`config.mk`:
```
export PLATFORM = ihp-sg13g2
export DESIGN_NAME = ltssm_timeout_timer
export DESIGN_NICKNAME = d
export VERILOG_FILES = /design/src/rtl/ltssm_pkg.sv /design/src/rtl/ms_tick_gen.sv /design/src/rtl/ltssm_timeout_timer.sv
export SDC_FILE = /design/constraint.sdc
export NUM_CORES = 1
export LEC_CHECK = 0
export ABC_AREA = 1
export BUFFER_PORTS_ARGS = -buffer_cell sg13g2_buf_2
export CAP_MARGIN = 20
export CORE_MARGIN = 20
export CORE_UTILIZATION = 54
export CTS_CLUSTER_DIAMETER = 120
export DETAILED_ROUTE_END_ITERATION = 16
export PLACE_DENSITY = 0.85
export SLEW_MARGIN = 20
export SYNTH_ARGS = -nofsm -noshare
export SYNTH_HDL_FRONTEND = slang
export SYNTH_SLANG_ARGS = --single-unit
```
`constraint.sdc`:
```
create_clock -name clk -period 1.22 [get_ports clk]
set_clock_uncertainty 0.2 [all_clocks]
set_input_delay 0.122 -clock clk [delete_from_list [all_inputs] [get_ports clk]]
set_output_delay 0.122 -clock clk [all_outputs]
set_load 0.02 [all_outputs]
```
`src/rtl/ltssm_pkg.sv`:
```
// ltssm_pkg: timer codes, code-to-ms lookup and substate encodings shared across the LTSSM
package ltssm_pkg;
  localparam logic [5:0] TMR_OFF  = 6'd0;
  localparam logic [5:0] TMR_2MS  = 6'd1;
  localparam logic [5:0] TMR_12MS = 6'd2;
  localparam logic [5:0] TMR_24MS = 6'd3;
  localparam logic [5:0] TMR_48MS = 6'd4;
  localparam logic [5:0] TMR_1MS  = 6'd5;
  typedef enum logic [1:0] {IDLE, RUN, EXPIRED} tmr_state_e;
  typedef enum logic [3:0] {
    DETECT_QUIET, DETECT_ACTIVE, POLLING_ACTIVE, POLLING_CONFIG,
    CONFIG_LINKWIDTH, CONFIG_IDLE, L0, RECOVERY
  } ltssm_substate_e;
  // zero means disarmed or reserved; callers tell those apart by the code itself
  function automatic logic [5:0] code_to_ms(input logic [5:0] code);
    return code == TMR_2MS  ? 6'd2  :
           code == TMR_12MS ? 6'd12 :
           code == TMR_24MS ? 6'd24 :
           code == TMR_48MS ? 6'd48 :
           code == TMR_1MS  ? 6'd1  : 6'd0;
  endfunction
endpackage

```
`src/rtl/ms_tick_gen.sv`:
```
// ms_tick_gen: cycle prescaler emitting a one-cycle tick every CPM enabled cycles
module ms_tick_gen #(
  parameter int CPM = 1000000
) (
  input  logic clk,
  input  logic reset,
  input  logic clr_i,
  input  logic en_i,
  output logic tick_o
);
  localparam int PW = CPM > 1 ? $clog2(CPM) : 1;
  localparam logic [PW-1:0] LAST = PW'(CPM - 1);
  logic [PW-1:0] cnt_q, cnt_d;
  assign tick_o = en_i & ~clr_i & (cnt_q == LAST);
  always_comb begin
    cnt_d = clr_i ? '0 : tick_o ? '0 : en_i ? cnt_q + 1'b1 : cnt_q;
  end
  always_ff @(posedge clk) begin
    if (!reset) cnt_q <= '0;
    else        cnt_q <= cnt_d;
  end
endmodule

```
`src/rtl/ltssm_timeout_timer.sv`:
```
// ltssm_timeout_timer: programmable ms timeout for the RX LTSSM; LTSSM_TIMER_SCALE_EN selects SIM_CYCLES_PER_MS
module ltssm_timeout_timer
  import ltssm_pkg::*;
#(
  parameter int CYCLES_PER_MS     = 1000000,
  parameter int SIM_CYCLES_PER_MS = 4,
  parameter int MS_W              = 6
) (
  input  logic       clk,
  input  logic       reset,
  input  logic [5:0] setTimer,
  input  logic       enableTimer,
  input  logic       resetTimer,
  output logic       timeOut,
  output logic       timerBusy,
  output logic       timerCodeErr
);
`ifdef LTSSM_TIMER_SCALE_EN
  localparam bit SCALE = 1'b1;
`else
  localparam bit SCALE = 1'b0;
`endif
  localparam int CPM = SCALE ? SIM_CYCLES_PER_MS : CYCLES_PER_MS;
  tmr_state_e      state_q, state_d;
  logic [MS_W-1:0] limit_q, limit_d, ms_q, ms_d, ms_inc;
  logic            to_q, to_d, busy_q, busy_d, err_q, err_d;
  logic            tick;
  ms_tick_gen #(.CPM(CPM)) u_tick (
    .clk   (clk),
    .reset (reset),
    .clr_i (resetTimer | (state_q != RUN)),
    .en_i  (enableTimer),
    .tick_o(tick)
  );
  always_comb begin
    state_d = state_q;
    limit_d = limit_q;
    ms_d    = ms_q;
    to_d    = to_q;
    busy_d  = busy_q;
    err_d   = err_q;
    ms_inc  = ms_q + 1'b1;
    if (resetTimer) begin
      state_d = IDLE;
      limit_d = '0;
      ms_d    = '0;
      to_d    = 1'b0;
      busy_d  = 1'b0;
      err_d   = 1'b0;
    end else if (state_q == IDLE && enableTimer) begin
      if (code_to_ms(setTimer) != 6'd0) begin
        limit_d = MS_W'(code_to_ms(setTimer));
        state_d = RUN;
        busy_d  = 1'b1;
      end
      err_d = err_q | (setTimer > TMR_1MS);
    end else if (state_q == RUN && tick) begin
      ms_d = ms_inc;
      if (ms_inc == limit_q) begin
        state_d = EXPIRED;
        to_d    = 1'b1;
        busy_d  = 1'b0;
      end
    end
  end
  always_ff @(posedge clk) begin
    if (!reset) begin
      state_q <= IDLE;
      limit_q <= '0;
      ms_q    <= '0;
      to_q    <= 1'b0;
      busy_q  <= 1'b0;
      err_q   <= 1'b0;
    end else begin
      state_q <= state_d;
      limit_q <= limit_d;
      ms_q    <= ms_d;
      to_q    <= to_d;
      busy_q  <= busy_d;
      err_q   <= err_d;
    end
  end
  assign timeOut      = to_q;
  assign timerBusy    = busy_q;
  assign timerCodeErr = err_q;
endmodule

```
### Word-level counts from Yosys, hierarchy flattened

Index checks and enable logic that the tools add are counted.

* add/sub/neg operators: 2
* reduce and logical (&&, ||, !) cells: 12
* bitwise gates (word level): 7
* mux-type cells: 13
* equality and inequality tests: 10
* order comparisons: 1

Operator list (count)
* $mux W6: 4
* $add A20 B1 Y20 const B: 1
* $eq A20 B20 Y1 const B: 1
* $eq A6 B2 Y1 const B: 2
* $eq A6 B3 Y1 const B: 2
* $mux W2: 4
* $add A6 B1 Y6 const B: 1
* $eq A6 B1 Y1 const B: 1
* $eq A6 B6 Y1: 1
* $gt A6 B3 Y1 const B: 1
* $reduce_and A3 Y1: 2
* $reduce_bool A6 Y1: 1
* $mux W1: 5
* $ne A2 B1 Y1 const B: 2
* $reduce_and A2 Y1: 2
* $reduce_bool A2 Y1: 2
* $not A1 Y1: 3
* $reduce_or A3 Y1: 1
* $and A1 B1 Y1: 2
* $eq A2 B1 Y1 const B: 1
* $logic_and A1 B1 Y1: 2
* $logic_not A2 Y1: 1
* $or A1 B1 Y1: 2
* $reduce_or A2 Y1: 1

* output and inout port bits: 3
* bits in registers: 37
* logic and storage cells: 52

### Logic depth before layout (Yosys ltp)

Gate-level depths: netlist of run 1.

* depth in word-level cells: 9
* mapped depth: 12

### Cells and area by module

A second synthesis of run 1 with hierarchy kept.

* cell total of the unflattened synthesis: 248
* area, all modules: 3565.3 um^2

Modules (own cells, without submodules)
* ms_tick_gen: instances 1, area an instance 1854.3 um^2, cells an instance 124
* ltssm_timeout_timer: instances 1, area an instance 1711.0 um^2, cells an instance 124

### Least setup slack after synthesis of run 1

No wires, ideal clock.

* kind: reg-to-reg
* from: register state_q[0]
* to: register u_tick.cnt_q[9]
* stages on the path, launching flop included: 9
* library setup time: 125 ps
* buffers on the path: 3
* period minus slack after synthesis: 1296 ps
* data arrival time: 971 ps
* path slack: -76 ps
* cell sequence: dfrbpq_1 inv_1 nor3_1 nand3_1 buf_1 nand3_1 buf_2 buf_2 nor3_1

* cells in the longest elaborated chain, start to end: 6

Ends and longest elaborated chain
* from (decl): line ltssm_timeout_timer.sv:24 `tmr_state_e state_q, state_d;`
* from (signal assigned): line ltssm_timeout_timer.sv:75 `state_q <= state_d;`
* $ne A2 B1 Y1 (*): line ltssm_timeout_timer.sv:31 `.clr_i (resetTimer | (state_q != RUN)),`
* $or A1 B1 Y1 (*): line ltssm_timeout_timer.sv:31
* $not A1 Y1: line ms_tick_gen.sv:14 `assign tick_o = en_i & ~clr_i & (cnt_q == LAST);`
* $and A1 B1 Y1 (2 in a row): line ms_tick_gen.sv:14
* $reduce_or A3 Y1 (no source line) (*)
* to (signal assigned): line ms_tick_gen.sv:20 `else cnt_q <= cnt_d;`
* to (decl): line ms_tick_gen.sv:13 `logic [PW-1:0] cnt_q, cnt_d;`

Every way passes the cells marked *; elsewhere a longest branch is shown, timed or not.
A chain may end at the register's enable or synchronous reset.

### Worst setup path in the final report of run 1

* from: register ms_q[0]
* to: register state_q[0]

* cells in the longest elaborated chain, start to end: 4

Ends and longest elaborated chain
* from (decl): line ltssm_timeout_timer.sv:25 `logic [MS_W-1:0] limit_q, limit_d, ms_q, ms_d, ms_inc;`
* from (signal assigned): line ltssm_timeout_timer.sv:77 `ms_q <= ms_d;`
* $add A6 B1 Y6: line ltssm_timeout_timer.sv:42 `ms_inc = ms_q + 1'b1;`
* $eq A6 B6 Y1: line ltssm_timeout_timer.sv:59 `if (ms_inc == limit_q) begin`
* $reduce_bool A2 Y1 (no source line)
* $reduce_and A3 Y1 (no source line)

No other way between the ends.

==> flow_summary.yaml, run 1 <==
grt:
  grt_pass1_vias: 2403
  grt.total_usage: 0.0852
  grt_overflow_total: 0
  grt_use_metal4: 0.0105
  grt_start_max_net_pins: 9
  use_metal2: 0.242
  gr-max-usage-layer: "Metal2"
  antenna_found_initial: 0
  grt_pass1_wl_um: 14800
  gr-usage-metal3: 0.108
worst_hold_path:
  min_path_cells: 5
  min_from: "reset"
  hp-class: "input pin to flop"
  hold_end: "u_tick.cnt_q[13]$_SDFFE_PP0P_"
route:
  wl_per_cell_um: 28.4
  routed_wl_um: 12800
  vias_per_cell: 6.34
  drt_iter0_drc: 409
  firstDrtPassIters: 4
  vias: 2851
  route.detailed.drc: 0
  ant_nets: 0
floorplanning:
  num_tap_cells: 0
  ios: 13
  die-width_um: 123
  core_um2: 6520
  die_area_um2: 15000
  die_y_um: 123
  placementRows: 21
  start_util: 0.566
worst_setup_path:
  crit_chain: "nand2_2 > nor2_2 > nand3_1 > buf_1 > buf_1 > nand3_1 > a21oi_1 > nor2b_2 > nor2_1 > nor2b_2"
  r2r-end: "state_q[0]$_SDFFE_PP0P_"
  r2r.worst_path.cells: 10
  ff2ff_setup_slack_ns: -0.37
  critPathSlowestCell: "dfrbpq_2"
  end_kind: "flop"
  critPathKind: "flop to flop"
  crit_arrival_ns: 1.49
  cp.required_ns: 1.12
  r2r_start: "ms_q[0]$_SDFFE_PP0P_"
  crit_path_max_fanout: 4
  cp-start-kind: "flop"
  critical-path-max-stage-delay_ns: 0.22
placement:
  place_area_um2: 4590
  place_inst: 391
  place_congestion: 0.480
  io_buffer_count: 12
  dp_hpwl_um: 5530
timing:
  fin_crit_sh: 1.30
  timing_max_transition_violations_final: 0
  worst-slew-pin-transition_ns: 0.222
  drv_fanout: 0
  final-setup-viol-count: 31
  final-hold-violation-count: 0
  slew_headroom: 0.911
  rsz0062_at_grt: "yes"
  worst_slack_ns: -0.368
  min_period_ns: 1.59
  fmax_mhz: 630
layout:
  drive_gt1_frac: 0.293
  stdcell_count: 450
  syn_to_final_growth_pct: 51.4
  antenna_cells: 0
  post-route-util: 0.856
  final_cell_area_um2: 5580
  nets: 458
pwr:
  p_per_area_nw_per_um2: 410
  p_total_uw: 2290
  peakVddDrop_mv: 3.88
  leakagePower_uw: 0.109
flow_run:
  maxCapViolations: 0
logic_synthesis:
  syn_area_um2: 3690
  synth-seq-cells: 36
  syn_inst: 273
  synth_ff_type: "dfrbpq_1"
  ys_seq_area_frac: 0.479
  yosysUniqueCellTypes: 25
  synthMuxAreaShare: 0
  synth_xor_area_frac: 0.0118
  syn_area_per_cell_um2: 13.5
  yosysWarningCount: 1
  synth-compound-area-share: 0.0699
  synth_comb_area_leader: "simple AND/OR/NAND/NOR gates"
  synth-simple-area-share: 0.362
clocking:
  numCtsBuffers: 9
  cts-root-buf: "buf_4"
  clockBufferDepth: 2
  cts.htree.levels: 3
  clkTransAtPathRegs_ns: 0.05
  insertion_delay_ns: 0.23
  cts_tree: "done"
  numClockSinks: 36
status:
  outcome: "finished with violations"
  violations: "setup timing"
power by group:
group | total (uW) | internal, uW | switching [uW]
Sequential | 1600 | 1600 | 1.35
Clock | 602 | 281 | 321
Combinational | 87.3 | 30.7 | 56.5
Total | 2290 | 1910 | 379
synth_stat cells, types with 2 or more instances:
library cell,instances,area [um^2]
nand4_1,7,76.2
a21oi_1,18,163
nand2_1,46,334
nand2b_1,2,18.1
inv_1,45,245
buf_2,2,18.1
nand3_1,20,181
nand2_2,2,21.8
nor4_1,3,32.7
nor2b_1,9,81.6
dfrbpq_1,36,1760
o21ai_1,9,81.6
nor2_2,2,21.8
xnor2_1,2,29.0
nor2_1,33,240
nor3_1,26,236
nor3_2,3,49.0
layout by cell type, fill, tap and decap left out, drive strengths merged, types with 7 or more instances in the layout:
cell and instances:
nand4 7, nor3 29, inv 50, nor2 35, dfrbpq 36, buf 137, tiehi 36, nand3 20
o21ai 9, nand2 48, a21oi 18, nor2b 9
worst max path at each step:
stage,cells after the start,end,start,slack (ns)
detailed placement,8,state_q[0]$_SDFFE_PP0P_,u_tick.cnt_q[4]$_SDFFE_PP0P_,-0.23
global route,11,state_q[0]$_SDFFE_PP0P_,ms_q[0]$_SDFFE_PP0P_,-0.42
finish,10,state_q[0]$_SDFFE_PP0P_,ms_q[0]$_SDFFE_PP0P_,-0.37
global placement,8,state_q[0]$_SDFFE_PP0P_,u_tick.cnt_q[5]$_SDFFE_PP0P_,-0.11
floorplan,8,u_tick.cnt_q[14]$_SDFFE_PP0P_,u_tick.cnt_q[1]$_SDFFE_PP0P_,-0.07
CTS,8,u_tick.cnt_q[19]$_SDFFE_PP0P_,u_tick.cnt_q[0]$_SDFFE_PP0P_,-0.13
layout make-up:
cell class                 count  area [um^2]
sequential                    36         1790
fill                         165          938
clock buffer                   9          131
multi-input combinational    187         1940
tie                           36          261
clock inverter                 4         21.8
inverter                      46          272
timing repair buffer         132         1170
worst max-delay path, delay by kind of cell (launching register included):
family | cells | cell delay, ns
compound gates | 1 | 0.11
buf+inv | 2 | 0.19
flops | 1 | 0.22
simple gates | 7 | 0.74
per-stage QoR:
step                      setup WS, ns  hold WS, ns  TNS [ns]
after floorplan                -0.0743       0.0457    -0.938
after global placement          -0.111       0.0752     -2.18
after detailed placement        -0.229       0.0734     -4.64
after CTS                       -0.132      0.00382     -2.44
after global routing            -0.422       0.0387     -8.43
final                           -0.368       0.0444     -6.63
state kept, by name (all words and copies together), names as in the netlist:
name,cells
state_q,2
u_tick.cnt_q,20
timeOut,1
limit_q,6
timerCodeErr,1
ms_q,6
routing by layer:
layer   vias up  wire length (um)
Metal1     1232                 -
Metal2     1281              5810
Metal3      328              4270
Metal4       10              2660
Metal5        -                65
what timing repair did:
action / in CTS / in global routing
endpoints found under the setup margin: 29 / 34
setup buffers: 30 / 19
pin swaps: 28 / 27
hold endpoints to repair: 4 / 0
gates cloned: 0 / 0
hold buffers: 4 / 0
gates resized for setup: 49 / 51
cells by family after synthesis:
group           Yosys count
xor+xnor                  3
buf+inv                  49
simple gates            156
flops                    36
other cells               1
compound gates           28
No activity file was read; power rests on OpenSTA's default activity.
==> inputs of run 2 (changes only) <==
--- a/config.mk
+++ b/config.mk
@@ -9,10 +9,9 @@
 export BUFFER_PORTS_ARGS = -buffer_cell sg13g2_buf_2
 export CAP_MARGIN = 20
 export CORE_MARGIN = 20
-export CORE_UTILIZATION = 54
-export CTS_CLUSTER_DIAMETER = 120
+export CORE_UTILIZATION = 60
 export DETAILED_ROUTE_END_ITERATION = 16
-export PLACE_DENSITY = 0.85
+export PLACE_DENSITY = 0.89
 export SLEW_MARGIN = 20
 export SYNTH_ARGS = -nofsm -noshare
 export SYNTH_HDL_FRONTEND = slang
==> constraint.sdc (replaced) <==
create_clock -name clk -period 1.5 [get_ports clk]
set_clock_uncertainty 0.2 [all_clocks]
set_input_delay 0.15 -clock clk [delete_from_list [all_inputs] [get_ports clk]]
set_output_delay 0.15 -clock clk [all_outputs]
set_load 0.02 [all_outputs]
==> flow_summary.yaml, run 2 (synthesis gave the netlist of run 1 again) <==
route:
  ant_nets: 0
  vias: 1921
  vias_per_cell: 5.49
  route.detailed.drc: 0
  wl_per_cell_um: 17.1
  routed_wl_um: 5980
  drt_iter0_drc: 105
  firstDrtPassIters: 4
grt:
  grt_pass1_vias: 1873
  grt_overflow_total: 0
  grt_pass1_wl_um: 10200
  grt_start_max_net_pins: 9
  grt.total_usage: 0.0647
  antenna_found_initial: 0
flow_run:
  maxCapViolations: 0
timing:
  worst-slew-pin-transition_ns: 0.295
  timing_max_transition_violations_final: 0
  fin_crit_sh: 0.951
  drv_fanout: 0
  slew_headroom: 0.882
  fmax_mhz: 701
  min_period_ns: 1.43
  final-setup-viol-count: 0
  final-hold-violation-count: 0
  rsz0062_at_grt: "yes"
placement:
  place_congestion: 0.471
  dp_hpwl_um: 4520
  io_buffer_count: 12
  place_area_um2: 4080
layout:
  reg_top3: "u_tick.cnt_q: 20 flops, limit_q: 6 flops, ms_q: 6 flops"
  drive_gt1_frac: 0.114
  final_cell_mix: "inv_1, nand2_1, tiehi"
  antenna_cells: 0
  fillers: 274
  nets: 358
  regMostFlops: "u_tick.cnt_q"
  final_cell_area_um2: 4380
  largest_reg_flops: 20
  syn_to_final_growth_pct: 18.9
  final_common_cell: "inv_1"
  post-route-util: 0.745
floorplanning:
  die-width_um: 118
  placementRows: 20
  start_util: 0.627
  core_um2: 5880
  num_tap_cells: 0
  ios: 13
  die_area_um2: 14000
  die_y_um: 118
pwr:
  p_total_uw: 1800
  p_per_area_nw_per_um2: 410
  peakVddDrop_mv: 3.08
  leakagePower_uw: 0.110
clocking:
  cts_tree: "done"
  cts-root-buf: "buf_4"
  numClockSinks: 36
  insertion_delay_ns: 0.22
  numCtsBuffers: 9
  clockBufferDepth: 2
  clkTransAtPathRegs_ns: 0.04
  cts.htree.levels: 3
worst_setup_path:
  end_kind: "flop"
  cp-start-kind: "flop"
  r2r.worst_path.cells: 8
  critPathKind: "flop to flop"
  crit_path_max_fanout: 4
  cp.required_ns: 1.40
  crit_arrival_ns: 1.33
worst_hold_path:
  min_path_cells: 4
  hp-class: "input pin to flop"
status:
  outcome: "complete, no violations"
==> run 2: changes by cell type in the layout (fill, tap and decap cells not counted), moves of 9 or more <==
| cell | previous run | this run |
|---|---|---|
| nor3_2 | 22 | 4 |
| nor2_1 | 19 | 32 |
| buf_1 | 101 | 16 |
| dfrbpq_2 | 13 | 4 |
| inv_1 | 38 | 49 |
| nand2_1 | 22 | 45 |
| inv_2 | 12 | 1 |
| nand2_2 | 26 | 3 |
| dfrbpq_1 | 23 | 32 |
| nor3_1 | 7 | 25 |
| nor2_2 | 16 | 3 |
==> run 2: critical path, stage by stage (launching register included) <==
cell	delay, ns
dfrbpq_1	0.20
nand3_1	0.16
inv_1	0.07
nand3_1	0.13
nor3_2	0.14
nand2_2	0.09
nor2_2	0.10
nand3_1	0.13
a21oi_2	0.09
==> run 2: path summary, 6_finish.rpt <==
check                                                endpoint                    startpoint  slack, ns
worst max-delay path            u_tick.cnt_q[14]$_SDFFE_PP0P_  u_tick.cnt_q[3]$_SDFFE_PP0P_       0.07
worst min-delay path                  limit_q[0]$_SDFFE_PP0P_                   setTimer[2]       0.02
worst max register to register  u_tick.cnt_q[14]$_SDFFE_PP0P_  u_tick.cnt_q[3]$_SDFFE_PP0P_       0.07
worst min register to register      timerCodeErr$_SDFFE_PP0P_     timerCodeErr$_SDFFE_PP0P_       0.09
==> run 2: cell type report <==
class,count,area (um^2),share of cell area
Clock buffer,9,131,0.0298
Sequential cell,36,1770,0.404
Tie cell,36,261,0.0597
Timing Repair Buffer,32,283,0.0646
Multi-Input combinational cell,187,1660,0.379
Clock inverter,4,21.8,0.00497
Inverter,46,252,0.0576
==> run 2: power by group <==
part           internal, uW  switching [uW]
logic                  18.8            32.5
registers              1300           0.758
clock network           227             216
==> run 2: timing repair <==
action / CTS / global route
gates resized for setup: 0 / 10
endpoints found under the hold margin: 4 / 0
endpoints found under the setup margin: 1 / 22
hold buffers: 3 / 0
pin swaps: 1 / 8
setup buffers: 1 / 8
==> run 2: per-stage QoR <==
| step | setup TNS (ns) | hold slack [ns] | instances | worst slack (ns) |
|---|---|---|---|---|
| global route | -0.202 | 0.0135 | 350 | -0.0530 |
| CTS | 0 | 0.00881 | 342 | 0.00283 |
| finish | 0 | 0.0158 | 350 | 0.0736 |
| floorplan | 0 | 0.0737 | 308 | 0.204 |
| detailed placement | -0.00630 | 0.0767 | 325 | -0.00630 |
| global placement | 0 | 0.0744 | 325 | 0.0432 |
==> run 2: metal layers <==
| layer | GRT usage | vias up | wire length, um |
|---|---|---|---|
| Metal1 | - | 1030 | - |
| Metal2 | 0.171 | 825 | 3210 |
| Metal3 | 0.0978 | 64 | 2430 |
| Metal4 | 0 | 2 | 337 |
| Metal5 | 0 | - | 5 |
==> inputs of run 3 (changes only) <==
--- a/config.mk
+++ b/config.mk
@@ -11,8 +11,9 @@
 export CORE_MARGIN = 20
 export CORE_UTILIZATION = 60
 export DETAILED_ROUTE_END_ITERATION = 16
-export PLACE_DENSITY = 0.89
+export PLACE_DENSITY = 0.9
 export SLEW_MARGIN = 20
 export SYNTH_ARGS = -nofsm -noshare
 export SYNTH_HDL_FRONTEND = slang
+export SYNTH_HIERARCHICAL = 1
 export SYNTH_SLANG_ARGS = --single-unit
==> flow_summary.yaml, run 3 <==
floorplanning:
  ios: 13
  die_area_um2: 13700
  core_um2: 5520
  num_tap_cells: 0
  die-width_um: 117
  start_util: 0.646
  placementRows: 19
  die_y_um: 117
timing:
  worst-slew-pin-transition_ns: 0.359
  slew_headroom: 0.857
  final-hold-violation-count: 0
  fin_crit_sh: 1.37
  timing_max_transition_violations_final: 0
  drv_fanout: 0
  min_period_ns: 2.06
  fmax_mhz: 485
  rsz0062_at_grt: "yes"
  worst_slack_ns: -0.562
  final-setup-viol-count: 34
placement:
  place_congestion: 0.494
  dp_slack_ns: -0.280
  io_buffer_count: 12
  place_inst: 328
  dp_hpwl_um: 4600
worst_hold_path:
  hold_end: "limit_q[5]$_SDFFE_PP0P_"
  min_from: "setTimer[5]"
  hp-class: "input pin to flop"
  min_path_cells: 6
worst_setup_path:
  r2r_start: "u_tick/cnt_q[1]$_SDFFE_PP0P_"
  r2r.worst_path.cells: 16
  cp.required_ns: 1.42
  r2r-end: "state_q[0]$_SDFFE_PP0P_"
  end_kind: "flop"
  cp-start-kind: "flop"
  crit_path_max_fanout: 3
  crit_arrival_ns: 1.98
  critPathKind: "flop to flop"
  ff2ff_setup_slack_ns: -0.56
layout:
  stdcell_count: 377
  drive_gt1_frac: 0.252
  final_cell_mix: "buf_1, tiehi, inv_1"
  reg_top3: "u_tick/cnt_q: 20 flops, limit_q: 6 flops, ms_q: 6 flops"
  nets: 382
  antenna_cells: 0
  multi_input_area_um2: 1750
  largest_reg_flops: 20
  fillers: 127
  regMostFlops: "u_tick/cnt_q"
  regArea_um2: 1770
  post-route-util: 0.909
  final_common_cell: "buf_1"
  syn_to_final_growth_pct: 40.6
logic_synthesis:
  synthTopCellsByArea: "dfrbpq_1, nand2_1, nor2_1, nor3_1, inv_1"
  synth_ff_type: "dfrbpq_1"
  synth_top_cell_by_area: "dfrbpq_1"
  ys_seq_area_frac: 0.495
  yosysUniqueCellTypes: 24
  yosysWarningCount: 4
  synth.most_common_cell: "dfrbpq_1"
  yosysTopAreaCellShare: 0.495
  synth_common_cells: "dfrbpq_1, inv_1, nand2_1"
  synth-seq-cells: 36
  syn_area_um2: 3570
  syn_area_per_cell_um2: 14.4
  syn_inst: 248
grt:
  grt_pass1_vias: 2071
  grt_start_max_net_pins: 9
  antenna_found_initial: 0
  grt.total_usage: 0.0807
  grt_overflow_total: 0
  grt_pass1_wl_um: 12300
clocking:
  clockBufferDepth: 2
  numCtsBuffers: 9
  insertion_delay_ns: 0.24
  clkTransAtPathRegs_ns: 0.04
  cts.htree.levels: 3
  cts_tree: "done"
  numClockSinks: 36
  cts-root-buf: "buf_4"
pwr:
  p_total_uw: 1880
  peakVddDrop_mv: 3.13
  leakagePower_uw: 0.0775
  p_per_area_nw_per_um2: 376
route:
  vias: 2446
  route.detailed.drc: 0
  ant_nets: 0
  drt_iter0_drc: 300
  firstDrtPassIters: 4
  wl_metal3_um: 3960
  vias_per_cell: 6.49
  routed_wl_um: 10700
  wl_metal4_um: 1900
  wl_metal2_um: 4820
  wl_per_cell_um: 28.3
status:
  violations: "setup timing"
  outcome: "finished with violations"
flow_run:
  maxCapViolations: 0
## run 3: worst max path at each step
stage / startpoint / endpoint / slack (ns) / depth (start not counted)
2_1_floorplan: u_tick/cnt_q[1]$_SDFFE_PP0P_ / state_q[0]$_SDFFE_PP0P_ / -0.07 / 16
3_3_place_gp: resetTimer / state_q[0]$_SDFFE_PP0P_ / -0.11 / 15
3_5_place_dp: u_tick/cnt_q[1]$_SDFFE_PP0P_ / state_q[0]$_SDFFE_PP0P_ / -0.28 / 16
4_1_cts: u_tick/cnt_q[1]$_SDFFE_PP0P_ / state_q[0]$_SDFFE_PP0P_ / -0.25 / 16
5_1_grt: u_tick/cnt_q[1]$_SDFFE_PP0P_ / state_q[1]$_SDFFE_PP0P_ / -0.63 / 14
6_report: u_tick/cnt_q[1]$_SDFFE_PP0P_ / state_q[0]$_SDFFE_PP0P_ / -0.56 / 16
## run 3: power breakdown
group          internal, uW  switching [uW]  total [uW]
clock network           251             268         519
logic                  19.5            45.3        64.9
registers              1300            1.11        1300
## run 3: cell families (layout without fill, tap and decap cells)
kind of cell              Yosys count  after routing  share of synthesized area
other                               2             36                    0.00407
buffers and inverters              38            133                     0.0631
xor gates and xnor gates            3              3                     0.0122
AOI/OAI and AO/OA                  30             30                     0.0763
DFF                                36             36                      0.495
and+or+nand+nor                   139            139                      0.350
## run 3: critical path: stages (launching register included)
cell      delay, ns
dfrbpq_2       0.20
nand2_2        0.06
nor2b_2        0.07
nand2_2        0.07
inv_2          0.03
nand4_1        0.20
nor4_2         0.23
nand3_1        0.20
nor2_2         0.09
nand3_1        0.10
nor2_2         0.09
nand2_2        0.07
nor2_2         0.10
nand2_2        0.10
nand2_2        0.05
nor2b_2        0.04
nor2b_2        0.04
## run 3: stage by stage
step                      cell area [um^2]  hold WS [ns]  setup TNS, ns
final                                 5010        0.0718          -6.56
after CTS                             4820        0.0486          -2.77
after detailed placement              4200        0.0960          -1.89
after global placement                4200        0.0900         -0.335
after floorplan                       3830        0.0713         -0.171
after global routing                  5010        0.0882          -9.14
## run 3: timing repair
| item | 4_1_cts | 5_1_grt |
|---|---|---|
| resized for setup | 24 | 35 |
| setup endpoints to repair | 21 | 30 |
| endpoints found under the hold margin | 3 | 0 |
| setup buffers | 89 | 7 |
| hold buffers | 3 | 0 |
| pin swaps | 11 | 11 |
## run 3: cell type report
type | instances | area share
Timing Repair Buffer | 80 | 0.164
Clock inverter | 4 | 0.00434
Sequential cell | 36 | 0.353
Inverter | 37 | 0.0460
Clock buffer | 12 | 0.0304
Multi-Input combinational cell | 172 | 0.350
Tie cell | 36 | 0.0521
## run 3: layer usage
| layer | track usage | vias up | part of all wire |
|---|---|---|---|
| Metal1 | - | 1063 | - |
| Metal2 | 0.217 | 1125 | 0.45 |
| Metal3 | 0.114 | 258 | 0.37 |
| Metal4 | 0.00551 | 0 | 0.18 |
| Metal5 | 0 | - | 0 |
